### config.mk
export PLATFORM = asap7
export DESIGN_NAME = reg_wb_arbiter
export DESIGN_NICKNAME = d
export VERILOG_FILES = /design/src/rtl/mips_pkg.sv /design/src/rtl/wb_fifo.sv /design/src/rtl/reg_wb_arbiter.sv
export SDC_FILE = /design/constraint.sdc
export NUM_CORES = 1
export LEC_CHECK = 0
export ABC_CLOCK_PERIOD_IN_PS = 290
export BUFFER_PORTS_ARGS = -buffer_cell BUFx2_ASAP7_75t_R
export CAP_MARGIN = 20
export CORE_ASPECT_RATIO = 0.6
export CORE_MARGIN = 1
export CORE_UTILIZATION = 59
export CORNER = TC
export CTS_CLUSTER_SIZE = 40
export DETAILED_ROUTE_END_ITERATION = 10
export HOLD_SLACK_MARGIN = 6.0
export PLACE_DENSITY = 0.82
export SLEW_MARGIN = 20
export SYNTH_ARGS = -nofsm -noshare
export SYNTH_HDL_FRONTEND = slang
export SYNTH_SLANG_ARGS = --single-unit
### constraint.sdc
# times in ps, capacitances in fF
create_clock -name clk -period 290 [get_ports clk]
set_clock_uncertainty 10 [all_clocks]
set_input_delay 29 -clock clk [delete_from_list [all_inputs] [get_ports clk]]
set_output_delay 29 -clock clk [all_outputs]
set_load 1 [all_outputs]
### src/rtl/mips_pkg.sv
`default_nettype none
// ============================================================================
// Module   : mips_pkg
// Purpose  : Shared constants and the write-back queue entry format used by
//            the register-file write-back arbiter.
// Revision : 1.0 - initial release
// ============================================================================
package mips_pkg;

  localparam int REG_AW   = 5;
  localparam int DATA_W   = 32;
  localparam int REG_ZERO = 0;

  // One queued LSU write-back: destination, payload, and a flag set when a
  // younger ALU write to the same register has made this result stale.
  typedef struct packed {
    logic [REG_AW-1:0] rd;
    logic [DATA_W-1:0] data;
    logic              kill;
  } wb_entry_t;

endpackage : mips_pkg
`default_nettype wire

### src/rtl/wb_fifo.sv
`default_nettype none
// ============================================================================
// Module   : wb_fifo
// Purpose  : DEPTH-entry in-order circular buffer of LSU write-backs with an
//            occupancy count and a per-entry kill-match port. Every valid
//            entry whose destination equals match_reg_i is marked killed when
//            match_en_i is high, including an entry pushed in the same cycle.
// Revision : 1.0 - initial release
// ============================================================================
module wb_fifo #(
  parameter int DEPTH = 4,
  parameter int AW    = 5,
  parameter int DW    = 32
) (
  input  logic                   clk,
  input  logic                   rst,
  input  logic                   push_i,
  input  logic [AW-1:0]          push_reg_i,
  input  logic [DW-1:0]          push_data_i,
  input  logic                   pop_i,
  input  logic                   match_en_i,
  input  logic [AW-1:0]          match_reg_i,
  output logic [AW-1:0]          head_reg_o,
  output logic [DW-1:0]          head_data_o,
  output logic                   head_kill_o,
  output logic [$clog2(DEPTH):0] count_o,
  output logic                   empty_o,
  output logic                   full_o
);

  localparam int PW = $clog2(DEPTH);
  localparam int CW = $clog2(DEPTH) + 1;

  logic [AW-1:0]    reg_q  [DEPTH];
  logic [DW-1:0]    data_q [DEPTH];
  logic [DEPTH-1:0] valid_q;
  logic [DEPTH-1:0] kill_q;
  logic [PW-1:0]    wr_ptr_q;
  logic [PW-1:0]    rd_ptr_q;
  logic [CW-1:0]    count_q;

  logic [DEPTH-1:0] hit;
  logic             push_kill;

  // Per-entry WAW match against the ALU destination of this cycle.
  for (genvar i = 0; i < DEPTH; i++) begin : g_match
    assign hit[i] = match_en_i && valid_q[i] && (reg_q[i] == match_reg_i);
  end

  // The LSU result being pushed is older than a same-cycle ALU result.
  assign push_kill = match_en_i && (push_reg_i == match_reg_i);

  // Control state: pointers, occupancy, per-entry valid and kill flags.
  always_ff @(posedge clk) begin
    if (rst) begin
      wr_ptr_q <= '0;
      rd_ptr_q <= '0;
      count_q  <= '0;
      valid_q  <= '0;
      kill_q   <= '0;
    end else begin
      kill_q <= kill_q | hit;
      if (pop_i) begin
        valid_q[rd_ptr_q] <= 1'b0;
        rd_ptr_q          <= rd_ptr_q + PW'(1);
      end
      if (push_i) begin
        valid_q[wr_ptr_q] <= 1'b1;
        kill_q[wr_ptr_q]  <= push_kill;
        wr_ptr_q          <= wr_ptr_q + PW'(1);
      end
      case ({push_i, pop_i})
        2'b10:   count_q <= count_q + CW'(1);
        2'b01:   count_q <= count_q - CW'(1);
        default: count_q <= count_q;
      endcase
    end
  end

  // Payload storage; contents are qualified by valid_q so no reset needed.
  always_ff @(posedge clk) begin
    if (push_i) begin
      reg_q[wr_ptr_q]  <= push_reg_i;
      data_q[wr_ptr_q] <= push_data_i;
    end
  end

  assign head_reg_o  = reg_q[rd_ptr_q];
  assign head_data_o = data_q[rd_ptr_q];
  assign head_kill_o = kill_q[rd_ptr_q];
  assign count_o     = count_q;
  assign empty_o     = (count_q == '0);
  assign full_o      = (count_q == CW'(DEPTH));

endmodule : wb_fifo
`default_nettype wire

### src/rtl/reg_wb_arbiter.sv
`default_nettype none
// ============================================================================
// Module   : reg_wb_arbiter
// Purpose  : Register-file write-back arbiter. ALU results win every cycle
//            they are present; LSU results queue in wb_fifo and drain on
//            ALU-idle cycles. Writes to register 0 and stale (killed) LSU
//            results still take their slot but never raise we.
// Revision : 1.0 - initial release
// ============================================================================
module reg_wb_arbiter
  import mips_pkg::*;
#(
  parameter int DEPTH = 4,
  parameter int AW    = REG_AW,
  parameter int DW    = DATA_W
) (
  input  logic                   clk,
  input  logic                   rst,
  input  logic                   alu_valid,
  input  logic [AW-1:0]          alu_reg,
  input  logic [DW-1:0]          alu_data,
  input  logic                   lsu_valid,
  output logic                   lsu_ready,
  input  logic [AW-1:0]          lsu_reg,
  input  logic [DW-1:0]          lsu_data,
  output logic                   we,
  output logic [AW-1:0]          reg_w,
  output logic [DW-1:0]          bus_w,
  output logic [$clog2(DEPTH):0] fifo_count
);

  logic          fifo_push;
  logic          fifo_pop;
  logic          fifo_empty;
  logic          fifo_full;
  logic [AW-1:0] head_reg;
  logic [DW-1:0] head_data;
  logic          head_kill;
  logic          alu_nonzero;

  logic          we_q,    we_d;
  logic [AW-1:0] reg_w_q, reg_w_d;
  logic [DW-1:0] bus_w_q, bus_w_d;

  // Full blocks a push even when a pop frees a slot in the same cycle.
  assign lsu_ready   = !rst && !fifo_full;
  assign fifo_push   = lsu_valid && lsu_ready;
  assign fifo_pop    = !alu_valid && !fifo_empty;
  assign alu_nonzero = (alu_reg != AW'(REG_ZERO));

  wb_fifo #(
    .DEPTH (DEPTH),
    .AW    (AW),
    .DW    (DW)
  ) u_fifo (
    .clk         (clk),
    .rst         (rst),
    .push_i      (fifo_push),
    .push_reg_i  (lsu_reg),
    .push_data_i (lsu_data),
    .pop_i       (fifo_pop),
    .match_en_i  (alu_valid && alu_nonzero),
    .match_reg_i (alu_reg),
    .head_reg_o  (head_reg),
    .head_data_o (head_data),
    .head_kill_o (head_kill),
    .count_o     (fifo_count),
    .empty_o     (fifo_empty),
    .full_o      (fifo_full)
  );

  // Source selection: ALU first, then FIFO head, otherwise idle and hold.
  always_comb begin
    we_d    = 1'b0;
    reg_w_d = reg_w_q;
    bus_w_d = bus_w_q;
    if (alu_valid) begin
      we_d    = alu_nonzero;
      reg_w_d = alu_reg;
      bus_w_d = alu_data;
    end else if (!fifo_empty) begin
      we_d    = (head_reg != AW'(REG_ZERO)) && !head_kill;
      reg_w_d = head_reg;
      bus_w_d = head_data;
    end
  end

  // Registered write port toward the register file.
  always_ff @(posedge clk) begin
    if (rst) begin
      we_q    <= 1'b0;
      reg_w_q <= '0;
      bus_w_q <= '0;
    end else begin
      we_q    <= we_d;
      reg_w_q <= reg_w_d;
      bus_w_q <= bus_w_d;
    end
  end

  assign we    = we_q;
  assign reg_w = reg_w_q;
  assign bus_w = bus_w_q;

endmodule : reg_wb_arbiter
`default_nettype wire

==> flow_summary.toml, run 1 <==
[yosys]
synthTopCellsByArea = "DFFHQNx1 (42%), AO21x1 (15%), NOR2x1 (6.8%)"
synth.most_common_cell = "AO21x1"
synthSimpleGateAreaFrac_pct = 17.6
yosysWarnings = 1
syn_inst = 1038
ys_types = 31
syn_avg_cell_area_um2 = 0.134
yosys.area.top_type = "DFFHQNx1"
synth-xor-area-share_pct = 3.34
async_flop_share_pct = 0
syn-cell-area_um2 = 139
synth_flop_cell = "DFFHQNx1"
seq_area_frac_synth_pct = 42.5
synth_compound_area_share_pct = 29.2
synth_comb_area_leader = "compound AO/OA/AOI/OAI gates"
ys_ff_latch = 203
syn_nets = 1116
synthAdderAreaFrac_pct = 0
synth_top_area_share_pct = 42.5
synth_commonest_cells = "AO21x1 (244), DFFHQNx1 (203), NOR2x1 (109)"

[hold_path]
min_path_type = "in -> reg"

[clock_tree]
cts.sinks = 203
clk_pin_slew_ps = 17
htreeDepth = 1
insertion_delay_ps = 94
cts_made_buffers = 23
clock_path_buffers = 3
cts_tree = "built"
cts-root-buf = "BUFx4"

[setup_path]
cp_data_required_time_ps = 360
critPathLaunchType = "flop"
end_kind = "flop"
crit_type = "reg -> reg"
cp_max_fo = 56
cp.arrival_ps = 362

[power_and_ir_drop]
powerDensity_mw_per_mm2 = 17200
swShare_pct = 29.4
total_power_mw = 3.07
pwr-share-seq_pct = 43.4
clockPowerShare_pct = 19.8
p_sw_uw = 901
cellLeakagePower_nw = 158
intPower_mw = 2.17
vdd_drop_max_v = 0.00908
p_comb_share_pct = 36.8

[floorplan]
die_x_um = 21.8
start_util_pct = 60.7
core-area_um2 = 229
io_pins = 120
fp-row-count = 43
die_area_um2 = 304
die_h_um = 13.9

[drt]
drt_iter0_markers = 156
wl_m4_um = 392
routedLengthm2_mm = 1.24
wl_m3_mm = 1.51
routedWlPerCell_um = 2.07
viasPerCell = 7.13
ant_nets = 0
wirelength_mm = 3.24
dr_total_vias = 11125
firstDrtPassIters = 4
drcViolationCount = 0

[final_layout]
postLayoutCellArea_um2 = 179
drive_gt1_share_pct = 48.4
nets = 1539
area_growth_pct = 28.1
antenna_cells = 0

[sta]
drv_slew = 0
hold_viol = 0
setup_viol = 5
tns_ps = -5.24
fmax_mhz = 3420
fin_crit_ps = 293
worst_slew_pin_slew_ps = 148
setup_slack_ps = -2.52
fin_crit_sh_pct = 101
rsz0062_at_grt = "true"
slew_headroom_pct = 53.7
timing.hold.ws_ps = 5.79

[placed_design]
post-place-ws_ps = 12.4
dp_hpwl_mm = 1.85
io_buffers = 119
place_area_um2 = 148
gpl.final_weighted_congestion = 0.553

[run_status]
status = "complete, but fails checks"
violations = "setup timing"

[global_routing]
grt_pass1_wl_mm = 4.81
grt_util_all_layers_pct = 11.9
grt_max_degree = 57
grt_pass1_vias = 9691
grt-ovfl-total = 0

[job]
max_cap_viol_count = 0
## path summary, 6_finish.rpt
path                     startpoint  slack (ps)              endpoint  cells past startpoint
setup / recovery  u_fifo.count_o[2]          -3  u_fifo.data_q[2][21]                      7
hold / removal         alu_data[10]           6             bus_w[10]                      6
setup reg to reg  u_fifo.count_o[2]          -3  u_fifo.data_q[2][21]                      7
hold reg to reg           bus_w[26]          52             bus_w[26]                      1
## critical path: stages, from the launching register on
cell	delay, ps
DFFHQNx1	62
INVx2	22
AOI211x1	39
AND3x2	38
BUFx24	32
NOR2x1	20
AO21x1	19
BUFx2	18
## registers in the layout, summed over array words and instances, names as in the netlist, named ones only
signal           cells
u_fifo.count_o       3
we                   1
u_fifo.data_q      128
u_fifo.kill_q        4
u_fifo.wr_ptr_q      2
u_fifo.rd_ptr_q      2
reg_w                5
u_fifo.valid_q       4
bus_w               32
u_fifo.reg_q        20
## power groups by stage
stage / Combinational (mW) / Sequential (mW) / Clock, mW
after floorplan: 0.809 / 1.34 / 0
after global placement: 0.933 / 1.35 / 0
after detailed placement: 0.944 / 1.35 / 0
after CTS: 1.06 / 1.33 / 0.605
after global routing: 1.18 / 1.34 / 0.631
final: 1.13 / 1.33 / 0.608
## cell families after synthesis
family,Yosys count
flops,203
buf+inv,139
xor+xnor,29
simple gates,277
compound gates,390
## placed cells by master (no fill, tap or decap), drive strengths merged, types with 3 or more instances in the layout
cell type and instances:
OR4 9, AO21 254, AOI211 3, DFFHQN 203, OR3 8, BUF 517, XNOR2 29, INV 58
AND3 7, AOI21 37, NAND2 55, NOR2 109, OA211 13, OA21 43, AOI221 32, AND2 80
OR2 5, OAI21 5
## timing repair
| item | 4_1_cts | 5_1_grt |
|---|---|---|
| hold buffers | 249 | 64 |
| setup endpoints to repair | 0 | 51 |
| hold endpoints to repair | 201 | 65 |
| gates resized for setup | 0 | 25 |
| setup buffers | 0 | 11 |
## metal layers
layer,track usage [%],share of wire (%)
M7,0,0
M4,2.71,12
M6,0,0
M3,23.1,47
M5,2.19,3.0
M2,30.0,38
## final cells by class
cell class                      instances  area (µm²)
Timing Repair Buffer                  481        38.8
Multi-Input combinational cell        696        70.4
Sequential cell                       203        59.2
Tap cell                               86        2.51
Inverter                               56        2.51
Clock inverter                          2       0.146
Fill cell                            1008        50.9
Clock buffer                           36        5.06
## metrics by stage
stage / std cells / util (%)
finish: 1560 / 77.8
global route: 1560 / 77.8
CTS: 1482 / 74.5
detailed placement: 1195 / 64.3
global placement: 1195 / 64.3
floorplan: 1038 / -
(Power assumes the default switching activity.)
==> run 2: changes to the inputs <==
--- a/config.mk
+++ b/config.mk
@@ -5,6 +5,7 @@
 export SDC_FILE = /design/constraint.sdc
 export NUM_CORES = 1
 export LEC_CHECK = 0
+export ABC_AREA = 1
 export ABC_CLOCK_PERIOD_IN_PS = 290
 export BUFFER_PORTS_ARGS = -buffer_cell BUFx2_ASAP7_75t_R
 export CAP_MARGIN = 20
==> run 2 against run 1 <==
The run still ends with setup timing unresolved. Sequential power is 12% higher. Global-route usage is 0.32 points higher. First-iteration DRC count is 14% higher. Die area is 0.62% higher. Cell count is 1.2% lower. Worst setup slack better by 0.68 ps. Register-to-register slack hardly changed. Clock-buffer cell count stayed put. Hold slack better by 0.78 ps. Final area is 1.6% lower. Critical endpoint is now bus_w[15]. Largest power group is now combinational cells.
==> flow_summary.toml, run 2 <==
[global_routing]
grt_pass1_vias = 10101
grt_pass1_wl_mm = 4.96
grt-ovfl-total = 0
grt_util_all_layers_pct = 12.2
grt_max_degree = 77

[clock_tree]
cts_made_buffers = 22
clock_path_buffers = 3
htreeDepth = 1
cts-root-buf = "BUFx4"
cts_tree = "built"
cts.sinks = 203
clk_pin_slew_ps = 17
insertion_delay_ps = 97

[yosys]
async_flop_share_pct = 0
synth.most_common_cell = "OA21x2"
syn_inst = 1065
syn_nets = 1143
ys_types = 30
yosys.area.top_type = "DFFHQNx1"
yosysWarnings = 1
synth_top_area_share_pct = 42.2
ys_ff_latch = 203
syn_avg_cell_area_um2 = 0.132
seq_area_frac_synth_pct = 42.2
synth_flop_cell = "DFFHQNx1"
synth_commonest_cells = "OA21x2 (212), DFFHQNx1 (203), AO21x1 (175)"
syn-cell-area_um2 = 140
synthTopCellsByArea = "DFFHQNx1 (42%), OA21x2 (15%), AO21x1 (11%)"

[hold_path]
min_path_cells = 7
min_path_type = "in -> reg"
min_to = "u_fifo.count_o[1]"
min_from = "alu_valid"

[setup_path]
cp.arrival_ps = 360
critPathLaunchType = "flop"
crit_chain = "BUFx6f, AO21x1, AO21x1, AOI21x1, OA21x2"
cp_data_required_time_ps = 359
rr_endpoint = "bus_w[15]"
cp_max_fo = 76
end_kind = "flop"
rrSetupSlack_ps = -2
cpPeakStageDelay_ps = 66
cpMostUsedCell = "AO21x1"
cp_slowest_cell = "DFFHQNx2"
crit_type = "reg -> reg"
worst-r2r-cell-count = 5

[job]
max_cap_viol_count = 0

[final_layout]
drive_gt1_share_pct = 50.4
antenna_cells = 0
layout_commonest_cell = "BUFx2"
regMostFlops = "u_fifo.data_q"
area_growth_pct = 25.2
final_cell_mix = "BUFx2 (408), OA21x2 (212), DFFHQNx1 (202)"
largest_reg_flops = 128
nets = 1521

[sta]
fin_crit_ps = 292
fin_crit_sh_pct = 101
worst_slew_pin_slew_ps = 188
setup_slack_ps = -1.84
hold_viol = 0
setup_viol = 4
rsz0062_at_grt = "true"
fmax_mhz = 3430
tns_ps = -2.72
slew_headroom_pct = 41.4
drv_slew = 0

[floorplan]
core-area_um2 = 231
io_pins = 120
die_area_um2 = 306
die_h_um = 13.9
fp-row-count = 43
start_util_pct = 60.8
die_x_um = 21.9

[drt]
ant_nets = 0
routedWlPerCell_um = 2.14
wirelength_mm = 3.29
viasPerCell = 7.30
drcViolationCount = 0
drt_iter0_markers = 178
firstDrtPassIters = 4
dr_total_vias = 11252

[run_status]
status = "complete, but fails checks"
violations = "setup timing"

[power_and_ir_drop]
powerDensity_mw_per_mm2 = 20600
total_power_mw = 3.62
cellLeakagePower_nw = 161
vdd_drop_max_v = 0.00922

[placed_design]
io_buffers = 119
post-place-ws_ps = 3.70
dp_hpwl_mm = 1.84
gpl.final_weighted_congestion = 0.564
[run 2: report_power, final]
group,internal [mW],switching [mW]
sequential,1.31,0.183
combinational,0.839,0.672
clock,0.329,0.284
[run 2: worst max-delay path: cells and delay by family, from the launching register on]
family                 cells  cell delay, ps
flip-flops                 1              66
AO/OA/AOI/OAI              4             114
buffers and inverters      1              44
[run 2: cell families after synthesis]
family	share of synthesized area, %
xor+xnor	2.74
compound gates	33.2
flops	42.2
buf+inv	7.14
simple gates	14.7
[run 2: metal layers]
layer	GRT usage (%)	wire [µm]	vias up
M7	0	0	-
M6	0	0	0
M5	2.49	113	0
M4	2.95	448	129
M3	23.0	1470	847
M2	31.2	1260	5963
M1	-	-	4313
[run 2: area by class of cell]
type | instances | area [µm²]
timing repair buffer | 436 | 34.5
fill | 991 | 55.1
clock buffer | 36 | 5.19
multi-input combinational | 715 | 71.3
tap | 86 | 2.51
sequential | 203 | 59.2
inverter | 65 | 2.90
[run 2: worst max-delay path by stage]
| stage | start | to | slack (ps) | depth (start not counted) |
|---|---|---|---|---|
| after global placement | u_fifo.count_o[0] | u_fifo.kill_q[2] | 9 | 7 |
| after global routing | u_fifo.count_o[0] | u_fifo.data_q[2][8] | -5 | 6 |
| after detailed placement | u_fifo.count_o[0] | u_fifo.kill_q[2] | 4 | 7 |
| after floorplan | u_fifo.count_o[0] | u_fifo.reg_q[0][1] | 27 | 8 |
| final | flop | bus_w[15] | -2 | 5 |
| after CTS | u_fifo.count_o[0] | u_fifo.data_q[2][5] | 0.4 | 6 |
[run 2: what timing repair did]
action | 4_1_cts | 5_1_grt
setup endpoints to repair | 0 | 27
hold buffers | 253 | 28
gates resized for setup | 0 | 13
hold endpoints to repair | 195 | 19
setup buffers | 0 | 5
[run 2: through the flow]
stage	hold WS (ps)	util (%)	instance area [µm²]	cells
4_1_cts	-34.5	74.6	172	1507
2_1_floorplan	29.8	-	140	1065
3_3_place_gp	50.7	64.3	148	1218
6_report	6.58	76.1	176	1541
3_5_place_dp	51.1	64.3	148	1218
5_1_grt	6.96	76.1	176	1541
==> run 3: changes to the inputs <==
--- a/config.mk
+++ b/config.mk
@@ -16,6 +16,7 @@
 export CTS_CLUSTER_SIZE = 40
 export DETAILED_ROUTE_END_ITERATION = 10
 export HOLD_SLACK_MARGIN = 6.0
+export MAX_ROUTING_LAYER = M5
 export PLACE_DENSITY = 0.82
 export SLEW_MARGIN = 20
 export SYNTH_ARGS = -nofsm -noshare
==> constraint.sdc (replaced) <==
# times in ps, capacitances in fF
create_clock -name clk -period 290 [get_ports clk]
set_clock_uncertainty 10 [all_clocks]
set_input_delay 43.5 -clock clk [delete_from_list [all_inputs] [get_ports clk]]
set_output_delay 43.5 -clock clk [all_outputs]
set_load 1 [all_outputs]
==> run 3 against run 2 <==
The flow now finishes without violations. Die area is the same. First-iteration DRC count grew 5.1%. Core utilization shrank 2.7 points. Clock-buffer cell count grew 1. Final area shrank 3.6%. Global-route usage grew 3.2 points. Via count shrank 5.1%. Cell count shrank 5.3%. Register-to-register slack gained 8 ps.
==> flow_summary.toml, run 3 (synthesis results as in run 2) <==
[setup_path]
crit_cells = 7
rr_endpoint = "u_fifo.data_q[0][29]"
worst-r2r-cell-count = 7
path_buf_inv = 2
rr_startpoint = "u_fifo.count_o[1]"
cp-endpoint = "u_fifo.data_q[0][29]"
end_kind = "flop"
critical_path.top_delay_family = "simple AND/OR/NAND/NOR gates"
crit_chain = "BUFx3, NAND2x2, OAI21x1, NOR2x2, NAND2x2, BUFx10, OA21x2"
rrSetupSlack_ps = 6
crit_type = "reg -> reg"
cp.arrival_ps = 354
critPathLaunchType = "flop"
cp_data_required_time_ps = 361
cp_slowest_cell = "DFFHQNx1"
crit_start = "u_fifo.count_o[1]"
cpPeakStageDelay_ps = 62
cpMostUsedCell = "NAND2x2"
cp_max_fo = 31

[final_layout]
stdcell_count = 1459
layout_commonest_cell = "BUFx2"
final_cell_mix = "BUFx2 (319), OA21x2 (212), DFFHQNx1 (202)"
fin_util_pct = 73.4
largest_reg_flops = 128
area_growth_pct = 20.7
drive_gt1_share_pct = 47.2
regMostFlops = "u_fifo.data_q"
nets = 1437
antenna_cells = 0

[placed_design]
dp.cells = 1223
dp_hpwl_mm = 1.87
gpl.final_weighted_congestion = 0.624
io_buffers = 119
post-place-ws_ps = 8.82

[floorplan]
die_h_um = 13.9
core-area_um2 = 231
io_pins = 120
die_area_um2 = 306
die_x_um = 21.9
fp-row-count = 43
start_util_pct = 60.8

[sta]
fmax_mhz = 3520
drv_slew = 0
tns_ps = 0
worst_slew_pin_slew_ps = 160
timing.hold.ws_ps = 9.89
hold_viol = 0
fin_crit_ps = 284
fin_crit_sh_pct = 97.9
setup_slack_ps = 6.22
setup_viol = 0
slew_headroom_pct = 50.0

[global_routing]
grt_util_all_layers_pct = 15.4
grt-ovfl-total = 0
grt_max_degree = 77
grt_pass1_wl_mm = 4.84
grt_pass1_vias = 9810

[drt]
routedLengthm2_mm = 1.24
wl_m4_um = 366
wirelength_mm = 3.01
firstDrtPassIters = 4
routedWlPerCell_um = 2.06
ant_nets = 0
drt_iter0_markers = 187
wl_m3_mm = 1.33
viasPerCell = 7.32
dr_total_vias = 10673
drcViolationCount = 0

[job]
max_cap_viol_count = 0

[clock_tree]
clock_path_buffers = 3
cts_made_buffers = 23
htreeDepth = 1
cts_tree = "built"
clk_pin_slew_ps = 16
cts.sinks = 203
insertion_delay_ps = 96
cts-root-buf = "BUFx4"

[power_and_ir_drop]
vdd_drop_max_v = 0.00918
powerDensity_mw_per_mm2 = 20700
cellLeakagePower_nw = 155

[hold_path]
min_path_type = "in -> reg"

[run_status]
status = "finished, final reports clean"
## run 3: where the power goes
part	total (mW)	leakage (nW)	switching (mW)	internal, mW
Combinational	1.41	102	0.636	0.772
Clock	0.612	6.81	0.290	0.322
Sequential	1.49	45.5	0.178	1.31
Total	3.51	155	1.10	2.40
## run 3: how the worst min path moves through the flow
stage	startpoint	endpoint	slack [ps]	cells past startpoint
2_1_floorplan	lsu_data[10]	u_fifo.data_q[0][10]	44	1
3_3_place_gp	u_fifo.data_q[3][27]	u_fifo.data_q[3][27]	55	2
3_5_place_dp	u_fifo.data_q[3][6]	u_fifo.data_q[3][6]	55	2
4_1_cts	lsu_valid	u_fifo.count_o[2]	9	7
5_1_grt	alu_data[28]	bus_w[28]	8	5
6_report	lsu_valid	u_fifo.count_o[2]	10	7
## run 3: stage by stage
stage / area (µm²) / power [mW]
final: 169 / 3.51
after global placement: 149 / 2.82
after global routing: 169 / 3.62
after CTS: 168 / 3.49
after floorplan: 140 / 2.64
after detailed placement: 149 / 2.83
## run 3: layout make-up
cell class                 count  area [µm²]
clock buffer                  37        5.09
clock inverter                 2       0.219
fill                        1139        61.4
inverter                      65        2.90
multi-input combinational    715        71.2
sequential                   203        59.2
tap                           86        2.51
timing repair buffer         351        28.2
## run 3: what timing repair did
| action | in CTS | in global routing |
|---|---|---|
| cloned | 0 | 0 |
| setup buffers | 4 | 3 |
| resized for setup | 0 | 15 |
| hold buffers | 190 | 0 |
| setup endpoints to repair | 1 | 23 |
| pin swaps | 0 | 5 |
| hold endpoints to repair | 193 | 0 |
## run 3: worst min-delay path, stage by stage
cell     delay (ps)
BUFx2            13
BUFx2            20
AOI21x1          10
NAND2x1          10
NAND2x1          10
OAI21x1          12
NOR2x1           10
## run 3: metal layers
layer  vias to the layer above  GRT usage (%)  share of wire [%]
M6                           0              -                  0
M1                        4147              -                  -
M4                          92           2.70                 12
M5                           0           1.95                2.6
M2                        5714           31.3                 41
M3                         720           22.0                 44
M7                           -              -                  0
